File: src/rtl/aclk_time_entry.sv
// User-entry front end for the alarm clock: turns button edges into BCD
// setting digits and a one-cycle LD_time / LD_alarm strobe on confirm.
module aclk_time_entry #(
    parameter int TIMEOUT_TICKS = 300,
    parameter int CNT_W         = 9
) (
    input  logic       clk,
    input  logic       reset_n,
    input  logic       mode_time,
    input  logic       mode_alarm,
    input  logic       btn_inc,
    input  logic       btn_next,
    input  logic       btn_ok,
    input  logic       btn_cancel,
    output logic [1:0] H_in1,
    output logic [3:0] H_in0,
    output logic [3:0] M_in1,
    output logic [3:0] M_in0,
    output logic       LD_time,
    output logic       LD_alarm,
    output logic       editing,
    output logic [1:0] digit_sel
);

    typedef enum logic [2:0] {
        S_IDLE    = 3'd0,
        S_EDIT_H1 = 3'd1,
        S_EDIT_H0 = 3'd2,
        S_EDIT_M1 = 3'd3,
        S_EDIT_M0 = 3'd4,
        S_LOAD    = 3'd5
    } state_t;

    localparam logic [CNT_W-1:0] LP_CNT_LAST = CNT_W'(TIMEOUT_TICKS - 1);

    state_t           r_state;
    logic             r_tgt_alarm;
    logic [5:0]       r_prev;
    logic [CNT_W-1:0] r_cnt;
    logic [1:0]       r_h1;
    logic [3:0]       r_h0;
    logic [3:0]       r_m1;
    logic [3:0]       r_m0;
    logic             r_ld_time;
    logic             r_ld_alarm;
    logic             r_editing;
    logic [1:0]       r_digit_sel;

    logic [5:0]       w_btn;
    logic [5:0]       w_edge;
    logic             w_e_time, w_e_alarm, w_e_inc, w_e_next, w_e_ok, w_e_cancel;
    logic             w_in_edit;
    logic             w_nxt_edit;
    logic             w_timeout;
    logic             w_do_inc;
    logic [1:0]       w_h1_inc;
    state_t           w_nxt;

    function automatic logic [3:0] f_wrap_inc(input logic [3:0] v, input logic [3:0] max);
        return (v >= max) ? 4'd0 : v + 4'd1;
    endfunction

    assign w_btn      = {btn_cancel, btn_ok, btn_next, btn_inc, mode_alarm, mode_time};
    assign w_edge     = w_btn & ~r_prev;
    assign w_e_time   = w_edge[0];
    assign w_e_alarm  = w_edge[1];
    assign w_e_inc    = w_edge[2];
    assign w_e_next   = w_edge[3];
    assign w_e_ok     = w_edge[4];
    assign w_e_cancel = w_edge[5];

    assign w_in_edit  = (r_state == S_EDIT_H1) || (r_state == S_EDIT_H0) ||
                        (r_state == S_EDIT_M1) || (r_state == S_EDIT_M0);
    assign w_nxt_edit = (w_nxt == S_EDIT_H1) || (w_nxt == S_EDIT_H0) ||
                        (w_nxt == S_EDIT_M1) || (w_nxt == S_EDIT_M0);
    // Any edge (even an ignored mode edge) counts as user activity and defers the timeout
    assign w_timeout  = w_in_edit && !(|w_edge) && (r_cnt == LP_CNT_LAST);
    assign w_do_inc   = w_in_edit && w_e_inc && !w_e_cancel && !w_e_ok && !w_e_next;
    assign w_h1_inc   = (r_h1 >= 2'd2) ? 2'd0 : r_h1 + 2'd1;

    always_comb begin
        w_nxt = r_state;
        case (r_state)
            S_IDLE: begin
                if (w_e_time || w_e_alarm) w_nxt = S_EDIT_H1;
            end
            S_EDIT_H1, S_EDIT_H0, S_EDIT_M1, S_EDIT_M0: begin
                if (w_e_cancel)     w_nxt = S_IDLE;
                else if (w_e_ok)    w_nxt = S_LOAD;
                else if (w_e_next) begin
                    case (r_state)
                        S_EDIT_H1: w_nxt = S_EDIT_H0;
                        S_EDIT_H0: w_nxt = S_EDIT_M1;
                        S_EDIT_M1: w_nxt = S_EDIT_M0;
                        default:   w_nxt = S_EDIT_H1;
                    endcase
                end
                else if (w_timeout) w_nxt = S_IDLE;
            end
            default: w_nxt = S_IDLE;
        endcase
    end

    always_ff @(posedge clk or negedge reset_n) begin
        if (!reset_n) begin
            r_state     <= S_IDLE;
            r_tgt_alarm <= 1'b0;
            r_prev      <= '0;
            r_cnt       <= '0;
            r_h1        <= '0;
            r_h0        <= '0;
            r_m1        <= '0;
            r_m0        <= '0;
            r_ld_time   <= 1'b0;
            r_ld_alarm  <= 1'b0;
            r_editing   <= 1'b0;
            r_digit_sel <= '0;
        end else begin
            r_prev    <= w_btn;
            r_state   <= w_nxt;
            r_editing <= w_nxt_edit;
            r_ld_time  <= (w_nxt == S_LOAD) && !r_tgt_alarm;
            r_ld_alarm <= (w_nxt == S_LOAD) &&  r_tgt_alarm;

            case (w_nxt)
                S_EDIT_H0: r_digit_sel <= 2'd1;
                S_EDIT_M1: r_digit_sel <= 2'd2;
                S_EDIT_M0: r_digit_sel <= 2'd3;
                default:   r_digit_sel <= 2'd0;
            endcase

            if (w_in_edit && w_nxt_edit && !(|w_edge)) r_cnt <= r_cnt + CNT_W'(1);
            else                                       r_cnt <= '0;

            if (r_state == S_IDLE && (w_e_time || w_e_alarm)) begin
                // Time wins a simultaneous press of both mode buttons
                r_tgt_alarm <= w_e_alarm && !w_e_time;
                r_h1 <= '0;
                r_h0 <= '0;
                r_m1 <= '0;
                r_m0 <= '0;
            end else if (w_do_inc) begin
                case (r_state)
                    S_EDIT_H1: begin
                        r_h1 <= w_h1_inc;
                        if (w_h1_inc == 2'd2 && r_h0 > 4'd3) r_h0 <= 4'd0;
                    end
                    S_EDIT_H0: r_h0 <= f_wrap_inc(r_h0, (r_h1 == 2'd2) ? 4'd3 : 4'd9);
                    S_EDIT_M1: r_m1 <= f_wrap_inc(r_m1, 4'd5);
                    default:   r_m0 <= f_wrap_inc(r_m0, 4'd9);
                endcase
            end
        end
    end

    assign H_in1     = r_h1;
    assign H_in0     = r_h0;
    assign M_in1     = r_m1;
    assign M_in0     = r_m0;
    assign LD_time   = r_ld_time;
    assign LD_alarm  = r_ld_alarm;
    assign editing   = r_editing;
    assign digit_sel = r_digit_sel;

endmodule

File: config.mk
export PLATFORM = asap7
export DESIGN_NAME = aclk_time_entry
export DESIGN_NICKNAME = d
export VERILOG_FILES = /design/src/rtl/aclk_time_entry.sv
export SDC_FILE = /design/constraint.sdc
export NUM_CORES = 1
export LEC_CHECK = 0
export ABC_AREA = 1
export BUFFER_PORTS_ARGS = -buffer_cell BUFx3_ASAP7_75t_R
export CAP_MARGIN = 20
export CORE_MARGIN = 1
export CORE_UTILIZATION = 52
export CORNER = WC
export CTS_CLUSTER_DIAMETER = 5
export DETAILED_ROUTE_END_ITERATION = 8
export PLACE_DENSITY = 0.77
export SLEW_MARGIN = 20
export SYNTH_ARGS = -nofsm -noshare
export SYNTH_HDL_FRONTEND = slang
export SYNTH_SLANG_ARGS = --single-unit
File: constraint.sdc
# times in ps, capacitances in fF
create_clock -name clk -period 720 [get_ports clk]
set_input_delay 36 -clock clk [delete_from_list [all_inputs] [get_ports clk]]
set_output_delay 36 -clock clk [all_outputs]
set_load 2 [all_outputs]
==> summary.md, run 1 <==
| Metric | Value |
|---|---|
| Register area | 14.0 um^2 |
| Die Span X | 9.67 um |
| Layout area overhead | 23.3% |
| Count of cell types in the netlist | 27 |
| Filler cell count | 341 |
| Final setup vio count | 0 |
| Die Footprint | 93.5 um^2 |
| Worst Setup Start Kind | flop |
| Pre-CTS setup slack | 205 ps |
| Clk Latency, worst-skew pair | 79 ps |
| Share of layout cells above drive strength 1 | 25.2% |
| Peak supply drop | 1.42 mV |
| Clock transition at path regs | 49 ps |
| Critical path origin | r_state[1] |
| CP bufs+invs | 1 |
| Wire length on M3 | 248 um |
| Synth warn | 1 |
| Final net count | 313 |
| Die Span Y | 9.67 um |
| Reg2Reg Setup Slack | 194 ps |
| Synth Instances | 225 |
| Non-Filler Instances | 362 |
| Final WL | 485 um |
| Top-count cell post-synth | INVx1 |
| H-tree levels | 2 |
| CTS tree | built |
| Wl on M2 | 181 um |
| DP Wirelength | 373 um |
| CP max stage delay | 149 ps |
| Post-route cell area | 37.7 um^2 |
| Power Dens Cells | 4150 mW/mm^2 |
| R2R Path Start | r_state[1] |
| Synth top area share | 45.9% |
| # diodes | 0 |
| Skew final | 8.37 ps |
| Max Freq | 1900 MHz |
| Vias in the first global route | 1935 |
| CTS Sinks | 37 |
| Starting DRT DRC Count | 35 |
| RR Endpoint | r_cnt[3] |
| Clock tree buffer depth | 2 |
| Crit path DAT | 569 ps |
| TritonRoute pass-1 iters | 3 |
| Max FO, Critical Path | 9 |
| CP cell instances | NAND3x1, AOI21x1, NAND2x1, OAI21x1, AOI21x1, INVx2, NOR3x1, OAI21x1, NOR2x1 |
| XOR/XNOR Fraction of Synth Area | 4.72% |
| Core ar. | 57.6 um^2 |
| CP Class | reg -> reg |
| Post-synthesis adder-cell area fraction | 0% |
| FF-to-FF path depth | 9 |
| Worst setup margin | 194 ps |
| CP Depth | 9 |
| Residual DRC | 0 |
| Rows | 28 |
| Synth top area cells | DFFASRHQNx1, NAND2x1, NOR2x1 |
| GR Util All Layers | 6.99% |
| Initial Utilization | 53.1% |
| Post-Place Cell Area | 35.5 um^2 |
| Leak | 379 nW |
| Total negative slack | 0 ps |
| Outcome | finished clean |
| Crit end category | flop |
| First-pass GRT wire length | 819 um |
| Least-Margin Pin Slew | 161 ps |
| Largest family of logic cells by synthesized area | simple AND/OR/NAND/NOR gates |
| Hold Path Class | in -> reg |
| Largest net degree at the start of global routing | 21 |
| Synth Flop Type | DFFASRHQNx1 |
| Mapped Area | 30.6 um^2 |
| Most area-hungry cell type in the Yosys netlist | DFFASRHQNx1 |
| Post-synthesis simple-gate area fraction | 26.2% |
| Cell family with most CP delay | compound AO/OA/AOI/OAI gates |
| I/O pins | 27 |
| ANT nets after route | 0 |
| Period utilization | 73.0% |
| Synth async-reset ratio | 100% |
| I/O Buffers | 25 |
| Gpl congestion | 0.517 |
| Slowest-stage cell, CP | DFFASRHQNx1 |
| Post-CTS Resized | 0 |
| Synth Register Bits | 37 |
| DR vias/cell | 5.62 |
| GR Overflow Total | 0 |
| Mean post-synth cell area | 0.136 um^2 |
| Final Hold Fails | 0 |
| RSZ-0062 raised after global routing | no |
| Fin crit period | 526 ps |
| Via count | 2033 |
| Post-CTS setup buffer count | 0 |
| Slew Limit Headroom | 49.8% |
| Area occupied by multi-input gates | 14.2 um^2 |
| Setup crit end | r_cnt[3] |
| Max-slew violations | 0 |
| Seq/Total Area, Yosys | 45.9% |
| Post-synth top cells | INVx1, DFFASRHQNx1, NAND2x1, NOR2x1, AO21x1 |
| Root Driver | BUFx2 |
| WL M4 | 42 um |
| Placed cells | 337 |
| Worst hold slack | 4.48 ps |
| Worst path required time | 764 ps |
| Inserted Clock Buffers | 5 |
| Routed len/inst | 1.34 um |
| Compound-Gate Fraction of Synth Area | 15.5% |
| Max capacitance violation total | 0 |
-- how the worst min path moves through the flow --
stage,from,to,slack [ps],cells past startpoint
floorplan,reset_n,H_in0[0],8,0
global placement,btn_ok,r_prev[4],43,1
detailed placement,btn_ok,r_prev[4],43,1
CTS,btn_cancel,r_prev[5],1,3
global route,btn_cancel,r_prev[5],0.3,3
finish,btn_cancel,r_prev[5],4,3
-- cells in the final DEF, fill, tap and decap left out, types with 9 or more instances in the layout --
master	n
INVx1	39
DFFASRHQNx1	37
TIEHIx1	37
NAND2x1	29
BUFx3	25
NOR2x1	22
BUFx2	22
AO21x1	16
OAI21x1	15
AND2x2	10
OR3x1	9
-- timing repair --
action / CTS / global route
hold endpoints to repair: 44 / 1
setup endpoints to repair: 0 / 0
hold buffers: 16 / 1
-- registers in the layout (all words and copies together) (netlist names) --
register     count
r_cnt            9
r_prev           6
H_in0            4
M_in0            4
M_in1            3
r_state          3
H_in1            2
digit_sel        2
LD_alarm         1
LD_time          1
editing          1
r_tgt_alarm      1
-- final cells by class --
cell class | count | share of cell area (%)
clock buffers | 8 | 2.44
inverters | 41 | 4.83
multi-input cells | 140 | 37.7
flip-flops and latches | 37 | 37.2
well taps | 56 | 4.33
tie cells | 38 | 4.41
repair buffers | 42 | 9.09
-- worst register-to-register path, delay by kind of cell, from the launching register on --
| family | cells | stage delay (ps) |
|---|---|---|
| buf+inv | 1 | 22 |
| compound gates | 4 | 165 |
| simple gates | 4 | 157 |
| flops | 1 | 149 |
-- kinds of logic (layout without fill, tap and decap cells) --
| kind of cell | after synthesis | after routing |
|---|---|---|
| other cells | 2 | 38 |
| flops | 37 | 37 |
| compound gates | 44 | 44 |
| buf+inv | 46 | 91 |
| xor+xnor | 9 | 9 |
| simple gates | 87 | 87 |
-- report_power, final --
group	switching [mW]	internal (mW)	leakage (nW)	total [mW]
sequential	0.00726	0.0454	74.9	0.0527
combinational	0.0408	0.0304	288	0.0714
clock	0.0149	0.0174	15.6	0.0323
total	0.0630	0.0931	379	0.156
-- routing by layer --
metal	share of wire [%]	GRT usage, %	vias to the layer above
M1	-	-	823
M5	2.7	2.08	0
M7	0	0	-
M2	37	15.1	1107
M4	8.7	2.54	14
M3	51	14.3	89
M6	0	0	0
-- stage by stage --
stage	power [mW]	utilization [%]
2_1_floorplan	0.109	-
3_3_place_gp	0.124	61.8
3_5_place_dp	0.124	61.8
4_1_cts	0.157	65.4
5_1_grt	0.163	65.5
6_report	0.156	65.5
No activity file was read; power rests on OpenSTA's default activity.
==> run 2, diff against run 1 <==
--- a/config.mk
+++ b/config.mk
@@ -5,7 +5,7 @@
 export SDC_FILE = /design/constraint.sdc
 export NUM_CORES = 1
 export LEC_CHECK = 0
-export ABC_AREA = 1
+export ABC_AREA = 0
 export BUFFER_PORTS_ARGS = -buffer_cell BUFx3_ASAP7_75t_R
 export CAP_MARGIN = 20
 export CORE_MARGIN = 1
@@ -13,7 +13,7 @@
 export CORNER = WC
 export CTS_CLUSTER_DIAMETER = 5
 export DETAILED_ROUTE_END_ITERATION = 8
-export PLACE_DENSITY = 0.77
+export PLACE_DENSITY = 0.8
 export SLEW_MARGIN = 20
 export SYNTH_ARGS = -nofsm -noshare
 export SYNTH_HDL_FRONTEND = slang
==> constraint.sdc (replaced) <==
# times in ps, capacitances in fF
create_clock -name clk -period 440 [get_ports clk]
set_input_delay 22 -clock clk [delete_from_list [all_inputs] [get_ports clk]]
set_output_delay 22 -clock clk [all_outputs]
set_load 2 [all_outputs]
==> summary.md, run 2 <==
| Metric | Value |
|---|---|
| Peak supply drop | 2.11 mV (was 1.42 mV) |
| Mapped Area | 30.3 um^2 (was 30.6 um^2) |
| Leak | 412 nW (was 379 nW) |
| Reg2Reg Setup Slack | 7 ps (was 194 ps) |
| Cell mode on critical path | OA211x2 |
| XOR/XNOR Fraction of Synth Area | 3.71% (was 4.72%) |
| Largest register FFs | 9 (unchanged) |
| DR vias/cell | 6.08 (was 5.62) |
| Total negative slack | 0 ps (unchanged) |
| Post-route cell area | 38.7 um^2 (was 37.7 um^2) |
| Gpl congestion | 0.547 (was 0.517) |
| Rows | 27 (was 28) |
| Crit end category | flop (unchanged) |
| Post-synth top cells | DFFASRHQNx1, INVx1, AND2x2, AND3x1, AO21x1 (was INVx1, DFFASRHQNx1, NAND2x1, NOR2x1, AO21x1) |
| Largest net degree at the start of global routing | 38 (was 21) |
| ANT nets after route | 0 (unchanged) |
| Clock tree buffer depth | 2 (unchanged) |
| Worst Setup Start Kind | flop (unchanged) |
| Largest Register | r_cnt (unchanged) |
| Layout area overhead | 27.9% (was 23.3%) |
| Clock transition at path regs | 47 ps (was 49 ps) |
| Slowest-stage cell, CP | DFFASRHQNx1 (unchanged) |
| Root Driver | BUFx2 (unchanged) |
| GR Util All Layers | 7.30% (was 6.99%) |
| RR Endpoint | r_cnt[2] (was r_cnt[3]) |
| TritonRoute pass-1 iters | 4 (was 3) |
| Synth Instances | 211 (was 225) |
| # diodes | 0 (unchanged) |
| R2R Path Start | r_state[0] (was r_state[1]) |
| Inserted Clock Buffers | 5 (unchanged) |
| Post-synthesis simple-gate area fraction | 23.1% (was 26.2%) |
| Synth warn | 1 (unchanged) |
| Compound-Gate Fraction of Synth Area | 19.0% (was 15.5%) |
| Outcome | finished clean (unchanged) |
| Max Freq | 2310 MHz (was 1900 MHz) |
| CP Class | reg -> reg (unchanged) |
| Via count | 2213 (was 2033) |
| I/O Buffers | 25 (unchanged) |
| GR Overflow Total | 0 (unchanged) |
| Synth top area share | 46.4% (was 45.9%) |
| Commonest non-fill, non-tap cell in the layout | BUFx2 (was INVx1) |
| Worst Hold Launch | btn_inc (was btn_cancel) |
| Commonest cells after routing, fill and taps aside | BUFx2, DFFASRHQNx1, TIEHIx1 (was INVx1, DFFASRHQNx1, TIEHIx1) |
| Mean post-synth cell area | 0.143 um^2 (was 0.136 um^2) |
| Die Footprint | 92.7 um^2 (was 93.5 um^2) |
| Synth top area cells | DFFASRHQNx1, AND2x2, AND3x1 (was DFFASRHQNx1, NAND2x1, NOR2x1) |
| Clk Latency, worst-skew pair | 76 ps (was 79 ps) |
| Max-slew violations | 0 (unchanged) |
| CTS tree | built (unchanged) |
| CTS Sinks | 37 (unchanged) |
| RSZ-0062 raised after global routing | yes (was no) |
| Skew final | 7.68 ps (was 8.37 ps) |
| Post-Place Cell Area | 35.7 um^2 (was 35.5 um^2) |
| I/O pins | 27 (unchanged) |
| Initial Utilization | 54.9% (was 53.1%) |
| Final Hold Fails | 0 (unchanged) |
| First-pass GRT wire length | 852 um (was 819 um) |
| Top-count cell post-synth | DFFASRHQNx1 (was INVx1) |
| Largest regs | r_cnt: 9 flops, r_prev: 6 flops (unchanged) |
| Final net count | 318 (was 313) |
| FF-to-FF path depth | 6 (was 9) |
| Crit path DAT | 502 ps (was 569 ps) |
| Largest family of logic cells by synthesized area | simple AND/OR/NAND/NOR gates (unchanged) |
| Vias in the first global route | 2052 (was 1935) |
| Routed len/inst | 1.40 um (was 1.34 um) |
| Starting DRT DRC Count | 39 (was 35) |
| Core ar. | 55.1 um^2 (was 57.6 um^2) |
| Max FO, Critical Path | 6 (was 9) |
| Synth Flop Type | DFFASRHQNx1 (unchanged) |
| CP cell instances | NAND2x2, XNOR2x2, OA211x2, AO211x2, OR2x6, OA211x2 (was NAND3x1, AOI21x1, NAND2x1, OAI21x1, AOI21x1, INVx2, NOR3x1, OAI21x1, NOR2x1) |
| Fin crit period | 433 ps (was 526 ps) |
| Most area-hungry cell type in the Yosys netlist | DFFASRHQNx1 (unchanged) |
| Synth async-reset ratio | 100% (unchanged) |
| Synth Register Bits | 37 (unchanged) |
| CP max stage delay | 125 ps (was 149 ps) |
| Worst path required time | 510 ps (was 764 ps) |
| DP Wirelength | 370 um (was 373 um) |
| Hold Path Class | in -> reg (unchanged) |
| Post-synthesis adder-cell area fraction | 0% (unchanged) |
| Wl on M2 | 187 um (was 181 um) |
| WL M4 | 53 um (was 42 um) |
| Seq/Total Area, Yosys | 46.4% (was 45.9%) |
| Die Span Y | 9.63 um (was 9.67 um) |
| Residual DRC | 0 (unchanged) |
| Period utilization | 98.3% (was 73.0%) |
| Count of cell types in the netlist | 32 (was 27) |
| Least-Margin Pin Slew | 95.9 ps (was 161 ps) |
| Wire length on M3 | 250 um (was 248 um) |
| Hold EP | r_prev[2] (was r_prev[5]) |
| Slew Limit Headroom | 70.0% (was 49.8%) |
| Max capacitance violation total | 0 (unchanged) |
| H-tree levels | 2 (unchanged) |
| Power Dens Cells | 7150 mW/mm^2 (was 4150 mW/mm^2) |
| Die Span X | 9.63 um (was 9.67 um) |
| Hold depth | 4 (was 3) |
| Final setup vio count | 0 (unchanged) |
| Share of layout cells above drive strength 1 | 39.0% (was 25.2%) |
| Power after layout | 277 uW (was 156 uW) |
| Final WL | 509 um (was 485 um) |
-- run 2: timing repair --
action,in CTS,in global routing
setup endpoints to repair,0,14
setup buffers,0,2
resized for setup,0,1
hold buffers,20,2
hold endpoints to repair,44,3
-- run 2: kinds of logic after synthesis --
| kind of cell | Yosys count |
|---|---|
| AND/OR/NAND/NOR | 75 |
| AO/OA/AOI/OAI | 49 |
| buffers and inverters | 41 |
| flip-flops | 37 |
| XOR/XNOR | 7 |
| other | 2 |
-- run 2: how the worst max path moves through the flow --
stage | startpoint | to | slack, ps | cells past startpoint
after detailed placement | r_state[0] | r_cnt[2] | 9 | 6
final | r_state[0] | r_cnt[2] | 7 | 6
after global routing | r_state[0] | H_in0[1] | -1 | 7
after floorplan | r_state[1] | r_cnt[2] | -27 | 8
after CTS | r_state[0] | r_cnt[2] | 0.8 | 6
after global placement | r_state[0] | H_in0[3] | 14 | 7
-- run 2: layer usage --
metal	share of wire (%)	track usage, %
M2	37	15.4
M3	49	15.4
M4	10	2.67
M5	3.5	2.13
M6	0	0
M7	0	0
-- run 2: metrics by stage --
step                hold slack (ps)  utilization [%]  worst slack, ps  instances
finish                         19.9             70.2             7.46        364
global route                   15.0             70.2            -1.35        364
CTS                            16.1             68.5            0.786        357
detailed placement             30.5             64.7             9.22        330
global placement               30.1             64.7             14.0        330
floorplan                     -6.25                -            -26.8        247
-- run 2: report_power, final --
group | total [mW] | internal [mW] | switching, mW
registers | 0.0923 | 0.0773 | 0.0149
clock network | 0.0396 | 0.0168 | 0.0228
logic | 0.145 | 0.0759 | 0.0686
-- run 2: layout make-up --
| type | count | area [um^2] |
|---|---|---|
| clock buffer | 7 | 0.612 |
| tap | 54 | 1.57 |
| fill | 299 | 16.4 |
| sequential | 37 | 14.0 |
| tie | 38 | 1.66 |
| timing repair buffer | 64 | 5.32 |
| inverter | 32 | 1.40 |
| multi-input combinational | 132 | 14.1 |
-- run 2: worst max-delay path: cells and delay by family (launching register included) --
| family | cells | cell delay (ps) |
|---|---|---|
| xor gates and xnor gates | 1 | 69 |
| DFF | 1 | 125 |
| and+or+nand+nor | 2 | 79 |
| AOI/OAI and AO/OA | 3 | 153 |
==> run 3, diff against run 2 <==
--- a/config.mk
+++ b/config.mk
@@ -6,7 +6,7 @@
 export NUM_CORES = 1
 export LEC_CHECK = 0
 export ABC_AREA = 0
-export BUFFER_PORTS_ARGS = -buffer_cell BUFx3_ASAP7_75t_R
+export BUFFER_PORTS_ARGS = -buffer_cell BUFx2_ASAP7_75t_R
 export CAP_MARGIN = 20
 export CORE_MARGIN = 1
 export CORE_UTILIZATION = 52
==> summary.md, run 3 (same netlist as run 2, synthesis figures left out) <==
| Metric | Value |
|---|---|
| Outcome | finished clean (unchanged) |
| Final net count | 317 (was 318) |
| Max-slew violations | 0 (unchanged) |
| Vias in the first global route | 2015 (was 2052) |
| CP cell instances | BUFx3, AND3x1, NAND2x1, BUFx2, AND2x2, INVx1, NOR2x1, AO22x1 (was NAND2x2, XNOR2x2, OA211x2, AO211x2, OR2x6, OA211x2) |
| Commonest non-fill, non-tap cell in the layout | BUFx2 (unchanged) |
| Power Dens Cells | 7390 mW/mm^2 (was 7150 mW/mm^2) |
| Power after layout | 284 uW (was 277 uW) |
| Worst Hold Launch | btn_inc (unchanged) |
| Crit end category | flop (unchanged) |
| R2R Path Start | r_state[0] (unchanged) |
| Critical path origin | r_state[0] (unchanged) |
| Final WL | 521 um (was 509 um) |
| Fin crit period | 427 ps (was 433 ps) |
| Wl on M2 | 189 um (was 187 um) |
| Max FO, Critical Path | 8 (was 6) |
| CP max stage delay | 122 ps (was 125 ps) |
| Via count | 2194 (was 2213) |
| CP Class | reg -> reg (unchanged) |
| Wire length on M3 | 261 um (was 250 um) |
| Largest regs | r_cnt: 9 flops, r_prev: 6 flops (unchanged) |
| Clk Latency, worst-skew pair | 79 ps (was 76 ps) |
| GR Overflow Total | 0 (unchanged) |
| H-tree levels | 2 (unchanged) |
| Starting DRT DRC Count | 43 (was 39) |
| First-pass GRT wire length | 850 um (was 852 um) |
| CTS Sinks | 37 (unchanged) |
| Worst hold slack | 19.0 ps (was 19.9 ps) |
| Die Span X | 9.63 um (unchanged) |
| Leak | 395 nW (was 412 nW) |
| Core ar. | 55.1 um^2 (unchanged) |
| Worst Setup Start Kind | flop (unchanged) |
| Least-Margin Pin Slew | 96.5 ps (was 95.9 ps) |
| Period utilization | 97.1% (was 98.3%) |
| TritonRoute pass-1 iters | 2 (was 4) |
| Clock tree buffer depth | 2 (unchanged) |
| Hold Path Class | in -> reg (unchanged) |
| Crit path DAT | 480 ps (was 502 ps) |
| Final setup vio count | 0 (unchanged) |
| DP Wirelength | 378 um (was 370 um) |
| DR vias/cell | 6.03 (was 6.08) |
| Routed len/inst | 1.43 um (was 1.40 um) |
| Max capacitance violation total | 0 (unchanged) |
| Clock transition at path regs | 52 ps (was 47 ps) |
| Max Freq | 2340 MHz (was 2310 MHz) |
| Largest net degree at the start of global routing | 38 (unchanged) |
| Largest register FFs | 9 (unchanged) |
| Slew Limit Headroom | 69.8% (was 70.0%) |
| I/O pins | 27 (unchanged) |
| Die Footprint | 92.7 um^2 (unchanged) |
| Slowest-stage cell, CP | DFFASRHQNx1 (unchanged) |
| Peak supply drop | 2.49 mV (was 2.11 mV) |
| Share of layout cells above drive strength 1 | 39.0% (unchanged) |
| Die Span Y | 9.63 um (unchanged) |
| RSZ-0062 raised after global routing | no (was yes) |
| WL M4 | 52 um (was 53 um) |
| Residual DRC | 0 (unchanged) |
| Layout area overhead | 27.2% (was 27.9%) |
| ANT nets after route | 0 (unchanged) |
| Total negative slack | 0 ps (unchanged) |
| Gpl congestion | 0.538 (was 0.547) |
| # diodes | 0 (unchanged) |
| I/O Buffers | 25 (unchanged) |
| Commonest cells after routing, fill and taps aside | BUFx2, DFFASRHQNx1, TIEHIx1 (unchanged) |
| Worst path required time | 493 ps (was 510 ps) |
| Rows | 27 (unchanged) |
| Inserted Clock Buffers | 5 (unchanged) |
| Initial Utilization | 54.9% (unchanged) |
| Final Hold Fails | 0 (unchanged) |
| Skew final | 7.66 ps (was 7.68 ps) |
| GR Util All Layers | 7.41% (was 7.30%) |
| CTS tree | built (unchanged) |
| Root Driver | BUFx2 (unchanged) |
| Largest Register | r_cnt (unchanged) |
==> run 3: what timing repair did <==
| item | in CTS | in global routing |
|---|---|---|
| endpoints found under the setup margin | 0 | 9 |
| setup buffers | 0 | 2 |
| endpoints found under the hold margin | 44 | 37 |
| gates resized for setup | 0 | 1 |
| hold buffers | 19 | 3 |
==> run 3: worst max-delay path, delay by kind of cell (launching register included) <==
family / cells / cell delay, ps
and+or+nand+nor: 4 / 127
DFF: 1 / 122
buffers and inverters: 3 / 111
AOI/OAI and AO/OA: 1 / 41
==> run 3: per-stage QoR <==
step	utilization, %	setup slack, ps	instances	cell area (um^2)
after global routing	69.8	1.63	364	38.5
final	69.8	12.9	364	38.5
after CTS	68.0	6.09	356	37.5
after global placement	63.9	16.2	329	35.2
after floorplan	-	-26.8	247	31.8
after detailed placement	63.9	14.2	329	35.2
==> run 3: area by class of cell <==
cell class	instances	area [um^2]
Clock buffer	8	0.846
Tie cell	38	1.66
Tap cell	54	1.57
Fill cell	301	16.6
Timing Repair Buffer	63	4.88
Sequential cell	37	14.0
Multi-Input combinational cell	132	14.1
Inverter	32	1.40
==> run 3: worst paths after layout <==
path,to,slack (ps),depth (start not counted)
setup / recovery,M_in0[1],13,8
hold / removal,r_prev[2],19,4
setup reg to reg,M_in0[1],13,8
hold reg to reg,LD_time,99,1
max in group asynchronous,r_cnt[8],378,5
min in group asynchronous,r_cnt[0],28,5
==> run 3: report_power, final <==
group | switching, mW | total [mW] | internal [mW] | leakage, nW
combinational | 0.0697 | 0.142 | 0.0718 | 306
sequential | 0.0145 | 0.0918 | 0.0772 | 75.3
clock | 0.0252 | 0.0509 | 0.0257 | 14.1
==> run 3: per-layer routing <==
metal | vias up | share of wire [%] | global-route usage [%]
M7 | - | 0 | 0
M6 | 0 | 0 | 0
M5 | 0 | 3.3 | 2.37
M4 | 18 | 10 | 2.99
M3 | 116 | 50 | 15.3
M2 | 1191 | 36 | 15.6
M1 | 869 | - | -
